`config.mk`:
```
export PLATFORM = ihp-sg13g2
export DESIGN_NAME = mux21_rr_arb
export DESIGN_NICKNAME = d
export VERILOG_FILES = /design/src/rtl/mux21_pkg.sv /design/src/rtl/mux21_rr_pick.sv /design/src/rtl/mux21_rr_arb.sv
export SDC_FILE = /design/constraint.sdc
export NUM_CORES = 1
export LEC_CHECK = 0
export BUFFER_PORTS_ARGS = -buffer_cell sg13g2_buf_2
export CORE_AREA = 17 17 80 83
export DETAILED_ROUTE_END_ITERATION = 8
export DIE_AREA = 0 0 97 100
export GPL_TIMING_DRIVEN = 0
export PLACE_DENSITY = 0.53
export SLEW_MARGIN = 20
export SYNTH_ARGS = -nofsm -noshare
export SYNTH_HDL_FRONTEND = slang
export SYNTH_HIERARCHICAL = 1
export SYNTH_SLANG_ARGS = --single-unit
```
`constraint.sdc`:
```
create_clock -name clk -period 1.8 [get_ports clk]
set_input_delay 0.09 -clock clk [delete_from_list [all_inputs] [get_ports clk]]
set_output_delay 0.09 -clock clk [all_outputs]
set_load 0.01 [all_outputs]
```
`src/rtl/mux21_pkg.sv`:
```
// Shared constants and types for the two-source round-robin mux arbiter.
// Source indices double as out_sel encodings; lock_e drives the packet-lock FSM.
package mux21_pkg;

    localparam logic SRC_IN1 = 1'b0;
    localparam logic SRC_IN2 = 1'b1;

    typedef enum logic [1:0] {
        ARB   = 2'd0,
        LOCK1 = 2'd1,
        LOCK2 = 2'd2
    } lock_e;

endpackage

```
`src/rtl/mux21_rr_pick.sv`:
```
// Combinational 2-way round-robin picker.
// Ports: valid[1:0] requests, ptr preferred source on a tie, grant[1:0] one-hot.
module mux21_rr_pick
    import mux21_pkg::*;
(
    input  logic [1:0] valid,
    input  logic       ptr,
    output logic [1:0] grant
);

    assign grant[0] = valid[0] & (~valid[1] | (ptr == SRC_IN1));
    assign grant[1] = valid[1] & (~valid[0] | (ptr == SRC_IN2));

endmodule

```
`src/rtl/mux21_rr_arb.sv`:
```
// Two-source round-robin arbiter feeding one registered 2:1 mux output stage.
// Ports: clk, rst (sync, active high); inX_valid/inX_data/inX_ready per source;
// out_valid/out_data/out_sel/out_ready toward the consumer.
// MUX21_RR_ARB_LOCK_EN adds inX_last/out_last and holds the grant for a packet.
module mux21_rr_arb
    import mux21_pkg::*;
#(
    parameter int DW    = 8,
    parameter bit FIRST = 1'b0
) (
    input  logic          clk,
    input  logic          rst,
    input  logic          in1_valid,
    input  logic [DW-1:0] in1_data,
    output logic          in1_ready,
    input  logic          in2_valid,
    input  logic [DW-1:0] in2_data,
    output logic          in2_ready,
`ifdef MUX21_RR_ARB_LOCK_EN
    input  logic          in1_last,
    input  logic          in2_last,
    output logic          out_last,
`endif
    output logic          out_valid,
    output logic [DW-1:0] out_data,
    output logic          out_sel,
    input  logic          out_ready
);

    logic       ptr;
    logic       load;
    logic       win;
    logic [1:0] req;
    logic [1:0] grant;

`ifdef MUX21_RR_ARB_LOCK_EN
    lock_e st;
    logic  win_last;

    // A locked packet masks the other source off entirely, idle or not.
    always_comb begin
        req = {in2_valid, in1_valid};
        if (st == LOCK1) req = {1'b0, in1_valid};
        if (st == LOCK2) req = {in2_valid, 1'b0};
    end

    assign win_last = win ? in2_last : in1_last;
`else
    assign req = {in2_valid, in1_valid};
`endif

    // Output register can take a beat when empty or draining this cycle.
    assign load = ~out_valid | out_ready;
    assign win  = grant[1];

    mux21_rr_pick u_pick (
        .valid (req),
        .ptr   (ptr),
        .grant (grant)
    );

    assign in1_ready = ~rst & load & grant[0];
    assign in2_ready = ~rst & load & grant[1];

    always_ff @(posedge clk) begin
        if (rst) begin
            out_valid <= 1'b0;
            out_data  <= '0;
            out_sel   <= SRC_IN1;
            ptr       <= FIRST;
`ifdef MUX21_RR_ARB_LOCK_EN
            out_last  <= 1'b0;
            st        <= ARB;
`endif
        end else if (load) begin
            if (|grant) begin
                out_valid <= 1'b1;
                out_data  <= win ? in2_data : in1_data;
                out_sel   <= win;
`ifdef MUX21_RR_ARB_LOCK_EN
                out_last  <= win_last;
                if (win_last) begin
                    ptr <= ~win;
                    st  <= ARB;
                end else begin
                    st  <= win ? LOCK2 : LOCK1;
                end
`else
                ptr       <= ~win;
`endif
            end else begin
                out_valid <= 1'b0;
            end
        end
    end

endmodule

```
==> results of run 1 <==
==> cell families (layout without fill, tap and decap cells) <==
logic type             Yosys count  count (layout)  synth area share
and+or+nand+nor                 28              28             0.223
AOI/OAI and AO/OA               13              13             0.101
DFF                             11              11             0.460
muxes                            8               8             0.136
buffers and inverters            6              48            0.0729
other                            1              11           0.00620
==> area by class of cell <==
| type | count | area (um2) | share of cell area |
|---|---|---|---|
| multi-input cells | 49 | 539 | 0.335 |
| clock inverters | 1 | 5.44 | 0.00338 |
| plain buffers | 5 | 79.8 | 0.0496 |
| clock buffers | 3 | 27.2 | 0.0169 |
| repair buffers | 38 | 334 | 0.207 |
| tie cells | 11 | 79.8 | 0.0496 |
| inverters | 1 | 5.44 | 0.00338 |
| flip-flops and latches | 11 | 539 | 0.335 |
==> registers in the layout, summed over array words and instances, names as in the netlist <==
register	count
out_data	8
out_sel	1
out_valid	1
ptr	1
==> layer usage <==
layer,vias to the layer above,track usage,routed length (um)
Metal3,6,0.0661,1150
Metal2,242,0.113,1650
Metal1,337,-,-
Metal5,-,0,0
Metal4,0,0,25
==> worst max-delay path: stages, from the launching register on <==
cell and delay [ns]:
dfrbpq_1 0.21, nand2b_1 0.08, and2_1 0.18, buf_16 0.11, buf_1 0.21, nor2_2 0.11
buf_1 0.17, nor3_1 0.16, nor3_2 0.05
==> cells in the mapped netlist, drive strengths merged <==
master  instances
nor3           17
a21oi          12
dfrbpq         11
mux2            8
buf             5
and2            4
nand2b          2
nor2            2
inv             1
nand2           1
nor2b           1
o21ai           1
or2             1
tiehi           1
==> worst max path at each step <==
stage,from,to,depth (start not counted)
after global routing,ptr,out_sel,8
after floorplan,ptr,out_data[0],6
after detailed placement,ptr,out_data[4],8
after global placement,ptr,out_data[6],6
after CTS,ptr,out_data[4],8
final,ptr,out_data[4],8
==> metrics by stage <==
stage	std cells	hold WS, ns	cell area, um2	worst slack, ns	power [mW]
after detailed placement	115	0.231	1580	0.398	0.494
after global placement	109	0.232	1530	0.770	0.488
after floorplan	77	0.146	1240	0.874	0.442
after CTS	119	0.0407	1610	0.383	0.583
after global routing	119	0.0298	1610	0.245	0.605
final	119	0.0467	1610	0.416	0.577
==> power by group <==
| group | switching, mW | total (mW) | internal, mW |
|---|---|---|---|
| Clock | 0.0558 | 0.0911 | 0.0351 |
| Sequential | 0.00796 | 0.365 | 0.357 |
| Combinational | 0.0548 | 0.121 | 0.0659 |
==> results.md, run 1 <==
- Largest net degree at the start of global routing: 9
- Routed wire length: 2.83 mm
- Min Tclk post-route: 1.38 ns
- Initial Util: 0.310
- Cts bufs inserted: 3
- Post-cts resize count: 0
- Class of the worst hold path: in -> reg
- Initial antenna violation count: 0
- Height of the die: 100 um
- Area fraction of the dominant cell type after synthesis: 0.460
- First drt pass iteration count: 4
- Routability cong.: 0.492
- Synthesized cell area: 1170 um2
- Rows: 16
- Worst VDD drop: 0.00177 V
- Final hold vios: 0
- Status: complete, no violations
- Path depth of the worst reg2reg path: 8
- Final HPWL DP: 2.33 mm
- FF+latch count, synth: 11
- Cell variety after synth: 18
- Register-to-register setup slack: 0.42 ns
- Vias in the first global route: 647
- Hold wc startpoint: rst
- Die area: 9700 um2
- Io pins: 33
- H-tree depth: 1
- Root buf cell: buf_2
- Share of layout cells above drive strength 1: 0.420
- GRT Util Overall: 0.0431
- # nets final: 141
- Gr ovfl total: 0
- DRT antenna net count: 0
- Max-fanout violation count: 0
- Worst Tran Pin Value: 0.235 ns
- Initial DRC Count: 31
- Cells after Synth: 67
- DR vias: 585
- CP startpoint kind: register
- Hold endpoint: out_data[4]
- Worst Setup End Kind: register
- Post-CTS setup buffers: 0
- CTS tree: built
- Reg2reg end: out_data[4]
- Core area: 3770 um2
- Critical path type: reg -> reg
- Bufs on Longest Clock Path: 2
- Avg Vias per Cell: 4.92
- First-pass GRT wire length: 4.36 mm
- Area leader, netlist: dfrbpq_1
- Final Core Density: 0.426
- Hold-fix buffer count after cts: 0
- CP arrival: 1.45 ns
- Setup TNS: 0 ns
- Most common cell after layout, fill and taps aside: buf_2
- Lkg Pwr: 144 nW
- Final setup violation count: 0
- Synth warnings: 4
- Fraction of the yosys area taken by sequential cells: 0.460
- Peak fanout along the critical path: 8
- Area delta synth->final: 37.5%
- Synth area leaders: dfrbpq_1 46%, mux2_2 14%, nor3_1 12%, a21oi_1 9.3%, buf_16 3.9%
- Max Fclk: 723 MHz
- Num Clock Sinks: 11
- Worst-Skew Late Latency: 0.17 ns
- Crit share post-route: 0.769
- Clock skew: 0.000368 ns
- Layout fillers: 240
- Residual DRC: 0
- Relative slew slack: 0.906
- FF-to-FF Start: ptr
- RSZ-0062 raised after global routing: false
- Die Wd: 97 um
- Number of antenna diodes: 0
- Most frequent cells in the layout: 38 x buf_2, 16 x nor3_1, 12 x a21oi_1
- CP required: 1.86 ns
- Max-Cap Viols: 0
- # port buffers: 32
- PwrDens: 358 nW/um2
- Well Taps: 0
- Clk slew on worst S/H paths: 0.07 ns
- Final Max Slew Viols: 0
- Post-Syn Area per Cell: 17.5 um2
- WL per Instance: 23.8 um
- Hold depth: 2
Power figures use the tool's default switching activity.
==> inputs of run 2 (changes only) <==
--- a/config.mk
+++ b/config.mk
@@ -5,12 +5,13 @@
 export SDC_FILE = /design/constraint.sdc
 export NUM_CORES = 1
 export LEC_CHECK = 0
+export ABC_AREA = 1
 export BUFFER_PORTS_ARGS = -buffer_cell sg13g2_buf_2
-export CORE_AREA = 17 17 80 83
+export CORE_MARGIN = 17
+export CORE_UTILIZATION = 32
 export DETAILED_ROUTE_END_ITERATION = 8
-export DIE_AREA = 0 0 97 100
 export GPL_TIMING_DRIVEN = 0
-export PLACE_DENSITY = 0.53
+export PLACE_DENSITY = 0.54
 export SLEW_MARGIN = 20
 export SYNTH_ARGS = -nofsm -noshare
 export SYNTH_HDL_FRONTEND = slang
==> constraint.sdc (replaced) <==
create_clock -name clk -period 1.44 [get_ports clk]
set_input_delay 0.072 -clock clk [delete_from_list [all_inputs] [get_ports clk]]
set_output_delay 0.072 -clock clk [all_outputs]
set_load 0.01 [all_outputs]
==> run 2 against run 1 <==
Compared with the run above:
- die area grew 2.9%
- non-clock buffer count fell by 4
- setup slack worse by 0.23 ns
- first-iteration DRC count is 45% lower
- critical path depth increased by 3
- sequential power is 24% higher
- combinational power is 31% higher
- critical path type unchanged
==> results.md, run 2 <==
- Metal2 Usage GRT: 0.112 (-0.00131)
- Layout fillers: 260 (+8.3%)
- Max-Cap Viols: 0 (unchanged)
- Slowest CP cell: dfrbpq_1
- WL per Instance: 16.1 um (-32%)
- Metal4 Use GR: 0 (unchanged)
- Area fraction of the dominant cell type after synthesis: 0.388 (-0.0727)
- GRT Util Overall: 0.0435 (+0.000372)
- Gr ovfl total: 0 (unchanged)
- Most frequent CP cell: nand2_1
- Vias in the first global route: 773 (+19%)
- Max-fanout violation count: 0 (unchanged)
- Post-synthesis mux area share: 0 (-0.136)
- Clk slew on worst S/H paths: 0.07 ns (about the same)
- Area delta synth->final: 31.2%
- Area leader, netlist: dfrbpq_1
- Dpl cells: 166 (+44%)
- Xor/xnor cell area share of the yosys netlist: 0 (unchanged)
- Bufs on Longest Clock Path: 2 (unchanged)
- Cell variety after synth: 16 (-2)
- Cell Chain, Critical Path: inv_4 > a21oi_2 > buf_16 > buf_2 > buf_8 > buf_1 > nand2_1 > inv_1 > nor2_1 > nand2_1 > nor2b_1
- Rows: 16 (unchanged)
- Die Wd: 99.9 um (+3.0%)
- # port buffers: 32 (unchanged)
- First drt pass iteration count: 3 (-1)
- Final instance area: 1820 um2 (+13%)
- Part of the power in registers: 0.625 (-0.008)
- Post-Syn Area per Cell: 11.7 um2 (-33%)
- Biggest register: out_data
- Relative slew slack: 0.934 (+0.0270)
- Grt peak-use layer: Metal2
- Worst Tran Pin Value: 0.167 ns (-0.0678 ns)
- RSZ-0062 raised after global routing: false
- Die area: 9980 um2 (+2.9%)
- Comb power frac: 0.219 (+0.010)
- Final hold vios: 0 (unchanged)
- Initial Util: 0.352 (+0.0419)
- Count leader, synth: nand2_1
- Final HPWL DP: 2.33 mm (about the same)
- Share of layout cells above drive strength 1: 0.288 (-0.132)
- Placed inst area: 1790 um2 (+13%)
- Well Taps: 0 (unchanged)
- DRT antenna net count: 0 (unchanged)
- Most common cell after layout, fill and taps aside: buf_2
- Synth warnings: 4 (unchanged)
- Largest register FFs: 8 (unchanged)
- Largest net degree at the start of global routing: 9 (unchanged)
- Tot Pwr: 0.727 mW (+26%)
- Sw Share: 0.217 (+0.0115)
- Routed wire length: 2.74 mm (-3.2%)
- Hold slack: 0.0456 ns (-0.00106 ns)
- Cells after Synth: 119 (+78%)
- Crit path buf inv count: 6 (+3)
- Clock skew: 0.00301 ns (+0.00264 ns)
- Critical path type: reg -> reg
- Fraction of the yosys area taken by sequential cells: 0.388 (-0.0727)
- Residual DRC: 0 (unchanged)
- Main combinational cell family by area after synthesis: simple AND/OR/NAND/NOR gates
- Setup TNS: 0 ns (unchanged)
- Min Tclk post-route: 1.25 ns (-0.135 ns)
- Lkg Pwr: 140 nW (-2.7%)
- Peak fanout along the critical path: 8 (unchanged)
- DR vias: 703 (+20%)
- H-tree depth: 1 (unchanged)
- Initial antenna violation count: 0 (unchanged)
- Family with the most delay on the worst path: buffers and inverters
- First-pass GRT wire length: 4.54 mm (+4.3%)
- Height of the die: 99.9 um (about the same)
- Final setup violation count: 0 (unchanged)
- Worst-Skew Late Latency: 0.17 ns (about the same)
- Final Max Slew Viols: 0 (unchanged)
- CTS tree: built
- Number of antenna diodes: 0 (unchanged)
- # nets final: 192 (+36%)
- Crit share post-route: 0.867 (+0.0986)
- Synthesized cell area: 1390 um2 (+19%)
- FF+latch count, synth: 11 (unchanged)
- Root buf cell: buf_2
- Post-synthesis simple-gate area fraction: 0.388 (+0.164)
- Class of the worst hold path: in -> reg
- Final Non-Filler Cells: 170 (+43%)
- CP arrival: 1.30 ns (-0.15 ns)
- GR Util Metal3: 0.0674 (+0.00129)
- Io pins: 33 (unchanged)
- Routability cong.: 0.512 (+4.0%)
- Internal: 0.569 mW (+24%)
- Num Clock Sinks: 11 (unchanged)
- Initial DRC Count: 17 (-45%)
- Worst Setup End Kind: register
- Cts bufs inserted: 3 (unchanged)
- CP startpoint kind: register
- Hold-fix buffer count after cts: 0 (unchanged)
- Synth area leaders: dfrbpq_1 39%, nand2_1 18%, inv_1 11%, nor2_1 9.4%, nor2b_1 5.2%
- Core area: 3950 um2 (+4.6%)
- Most frequent cells in the layout: 36 x buf_2, 35 x nand2_1, 29 x inv_1
- CP required: 1.49 ns (-0.37 ns)
- Status: complete, no violations
- Worst VDD drop: 0.00203 V (+15%)
- Avg Vias per Cell: 4.14 (-16%)
- NetSw: 0.158 mW (+33%)
- Clock power share: 0.156 (-0.002)
- Synth top cells by count: 35 x nand2_1, 28 x inv_1, 18 x nor2_1
- Post-synthesis compound-gate area fraction: 0.0339 (-0.0668)
- Max Fclk: 801 MHz (+11%)
- PwrDens: 399 nW/um2 (+11%)
- CP max stage delay: 0.25 ns (+0.04 ns)
- Ys flop type: dfrbpq_1
==> run 2: changes by cell type in the layout (fill, tap and decap cells not counted), moves of 3 or more <==
cell | previous run | this run
nand2_1 | 1 | 35
inv_1 | 2 | 29
nor2_1 | 1 | 18
nor3_1 | 16 | 2
a21oi_1 | 12 | 2
mux2_2 | 8 | 0
nor2b_1 | 1 | 8
and2_1 | 4 | 0
buf_1 | 7 | 4
==> run 2: layout make-up <==
type,count,area [um2],area share
plain buffers,2,68.9,0.0378
clock buffers,3,27.2,0.0149
clock inverters,1,5.44,0.00299
inverters,32,189,0.103
multi-input cells,73,586,0.321
flip-flops and latches,11,539,0.296
tie cells,11,79.8,0.0438
repair buffers,37,328,0.180
==> run 2: per-stage QoR <==
stage                     setup WS [ns]  utilization
final                             0.191        0.462
after global routing             0.0380        0.462
after CTS                        0.0651        0.461
after floorplan                   0.587            -
after detailed placement         0.0852        0.453
after global placement            0.475        0.444
==> run 2: cells by family (layout without fill, tap and decap cells) <==
group                  Yosys count  after routing
flip-flops                      11             11
buffers and inverters           34             75
other                            1             11
AND/OR/NAND/NOR                 69             69
AO/OA/AOI/OAI                    4              4
==> run 2: power groups by stage <==
stage / Sequential [mW] / Combinational (mW) / Clock [mW]
3_5_place_dp: 0.462 / 0.162 / 0
3_3_place_gp: 0.462 / 0.156 / 0
6_report: 0.454 / 0.159 / 0.113
4_1_cts: 0.454 / 0.163 / 0.118
5_1_grt: 0.455 / 0.183 / 0.135
2_1_floorplan: 0.468 / 0.0918 / 0
==> run 2: metal layers <==
layer / part of all wire / vias to the layer above / wire (um)
Metal5: 0 / - / 0
Metal1: - / 432 / -
Metal4: 0.0073 / 0 / 20
Metal2: 0.58 / 267 / 1590
Metal3: 0.41 / 4 / 1140
==> run 2: path summary, 6_finish.rpt <==
check / endpoint / slack, ns / startpoint / cells past startpoint
min: out_valid / 0.05 / rst / 2
max: out_data[2] / 0.19 / ptr / 11
min reg2reg: out_sel / 0.33 / out_sel / 2
max reg2reg: out_data[2] / 0.19 / ptr / 11
==> run 2: repair_timing <==
item | in CTS | in global routing
setup buffers | 0 | 0
endpoints found under the hold margin | 0 | 0
endpoints found under the setup margin | 0 | 7
resized for setup | 0 | 1
==> inputs of run 3 (changes only) <==
--- a/config.mk
+++ b/config.mk
@@ -7,11 +7,13 @@
 export LEC_CHECK = 0
 export ABC_AREA = 1
 export BUFFER_PORTS_ARGS = -buffer_cell sg13g2_buf_2
+export CELL_PAD_IN_SITES_DETAIL_PLACEMENT = 1
+export CELL_PAD_IN_SITES_GLOBAL_PLACEMENT = 2
 export CORE_MARGIN = 17
-export CORE_UTILIZATION = 32
+export CORE_UTILIZATION = 27
 export DETAILED_ROUTE_END_ITERATION = 8
 export GPL_TIMING_DRIVEN = 0
-export PLACE_DENSITY = 0.54
+export PLACE_DENSITY = 0.77
 export SLEW_MARGIN = 20
 export SYNTH_ARGS = -nofsm -noshare
 export SYNTH_HDL_FRONTEND = slang
==> run 3 against run 2 <==
Compared with the run above:
- first-iteration DRC count shrank 18%
- critical endpoint unchanged
- hold slack gained 0.00058 ns
- largest power group unchanged
- critical path type unchanged
- die area grew 12%
==> results.md, run 3 (synthesis results as in run 2) <==
- Largest register FFs: 8 (unchanged)
- Path depth of the worst reg2reg path: 11 (unchanged)
- Root buf cell: buf_4
- Tot Pwr: 0.767 mW (+5.5%)
- Max-fanout violation count: 0 (unchanged)
- Cts bufs inserted: 3 (unchanged)
- First drt pass iteration count: 4 (+1)
- Worst Tran Pin Value: 0.159 ns (-0.00814 ns)
- Well Taps: 0 (unchanged)
- Max-Cap Viols: 0 (unchanged)
- Initial DRC Count: 14 (-3)
- RSZ-0062 raised after global routing: false
- Area delta synth->final: 32.4%
- Residual DRC: 0 (unchanged)
- Rows: 18 (+2)
- Clock skew: 0.00311 ns (+0.0000979 ns)
- H-tree depth: 1 (unchanged)
- Final HPWL DP: 2.50 mm (+7.6%)
- DRT antenna net count: 0 (unchanged)
- Relative slew slack: 0.937 (+0.00325)
- Avg Vias per Cell: 4.29 (+3.8%)
- Worst Setup End Kind: register
- Class of the worst hold path: in -> reg
- DR vias: 730 (+3.8%)
- # port buffers: 32 (unchanged)
- Routed wire length: 2.92 mm (+6.5%)
- Die area: 11200 um2 (+12%)
- Share of layout cells above drive strength 1: 0.288 (unchanged)
- Clk slew on worst S/H paths: 0.05 ns (-0.02 ns)
- Worst-Skew Late Latency: 0.17 ns (about the same)
- Num Clock Sinks: 11 (unchanged)
- Crit share post-route: 0.871 (+0.00383)
- CP startpoint kind: register
- Hold depth: 2 (unchanged)
- GRT Util Overall: 0.0407 (-0.00284)
- Core area: 4830 um2 (+22%)
- Bufs on Longest Clock Path: 2 (unchanged)
- Initial antenna violation count: 0 (unchanged)
- Post-CTS setup buffers: 0 (unchanged)
- Max Fclk: 797 MHz (-0.44%)
- Die Wd: 106 um (+5.8%)
- Most common cell after layout, fill and taps aside: nand2_1
- Biggest register: out_data
- CTS tree: built
- Height of the die: 106 um (+5.8%)
- Peak fanout along the critical path: 8 (unchanged)
- Final hold vios: 0 (unchanged)
- Final setup violation count: 0 (unchanged)
- Io pins: 33 (unchanged)
- Number of antenna diodes: 0 (unchanged)
- Register-to-register setup slack: 0.19 ns (about the same)
- First-pass GRT wire length: 4.82 mm (+6.0%)
- Gr ovfl total: 0 (unchanged)
- Critical path type: reg -> reg
- CP required: 1.49 ns (about the same)
- Final Core Density: 0.381 (-0.0812)
- Worst VDD drop: 0.00201 V (-1.2%)
- Most frequent cells in the layout: 35 x nand2_1, 33 x buf_2, 29 x inv_1
- Lkg Pwr: 176 nW (+26%)
- Vias in the first global route: 827 (+7.0%)
- PwrDens: 417 nW/um2 (+4.5%)
- Largest net degree at the start of global routing: 9 (unchanged)
- # nets final: 192 (unchanged)
- CP arrival: 1.31 ns (about the same)
- Final Max Slew Viols: 0 (unchanged)
- Setup TNS: 0 ns (unchanged)
- Status: complete, no violations
- Hold slack: 0.0462 ns (+0.000575 ns)
- Min Tclk post-route: 1.25 ns (+0.00551 ns)
- Routability cong.: 0.489 (-4.6%)
- Initial Util: 0.288 (-0.0645)
- WL per Instance: 17.2 um (+6.5%)
- Layout fillers: 397 (+53%)
-- run 3: cell count changes in the layout (fill, tap and decap cells not counted) --
cell	delta
buf_4	+3
buf_2	-3
-- run 3: final cells by class --
class / count / area, um2 / area share
tie cells: 11 / 79.8 / 0.0434
inverters: 32 / 189 / 0.103
multi-input cells: 73 / 586 / 0.319
plain buffers: 2 / 68.9 / 0.0375
repair buffers: 37 / 328 / 0.179
flip-flops and latches: 11 / 539 / 0.293
clock buffers: 3 / 43.5 / 0.0237
clock inverters: 1 / 5.44 / 0.00296
-- run 3: repair_timing --
item,in CTS,in global routing
hold buffers,0,0
setup endpoints to repair,0,7
resized for setup,0,1
-- run 3: final timing paths --
path                       to     from
hold / removal      out_valid      rst
setup reg to reg  out_data[2]      ptr
hold reg to reg       out_sel  out_sel
setup / recovery  out_data[2]      ptr
-- run 3: report_power, final --
group / internal [mW] / switching (mW) / total (mW)
logic: 0.0798 / 0.0807 / 0.161
clock network: 0.0788 / 0.0694 / 0.148
registers: 0.448 / 0.00978 / 0.458
total: 0.607 / 0.160 / 0.767
-- run 3: per-layer routing --
layer	vias to the layer above	wire, um	track usage	share of wire
Metal1	435	-	-	-
Metal3	6	1270	0.0636	0.43
Metal5	-	0	0	0
Metal4	0	34	0	0.012
Metal2	289	1620	0.104	0.55
-- run 3: per-stage QoR --
| stage | cells | setup slack (ns) | instance area (um2) |
|---|---|---|---|
| 3_5_place_dp | 166 | 0.0678 | 1790 |
| 6_report | 170 | 0.186 | 1840 |
| 3_3_place_gp | 161 | 0.470 | 1750 |
| 4_1_cts | 170 | 0.0501 | 1840 |
| 2_1_floorplan | 129 | 0.587 | 1460 |
| 5_1_grt | 170 | 0.0347 | 1840 |
-- run 3: critical path, stage by stage, from the launching register on --
cell      delay, ns
dfrbpq_1       0.24
inv_4          0.04
a21oi_2        0.10
buf_16         0.10
buf_2          0.14
buf_8          0.11
buf_1          0.14
nand2_1        0.07
inv_1          0.04
nor2_1         0.03
nand2_1        0.04
nor2b_1        0.09
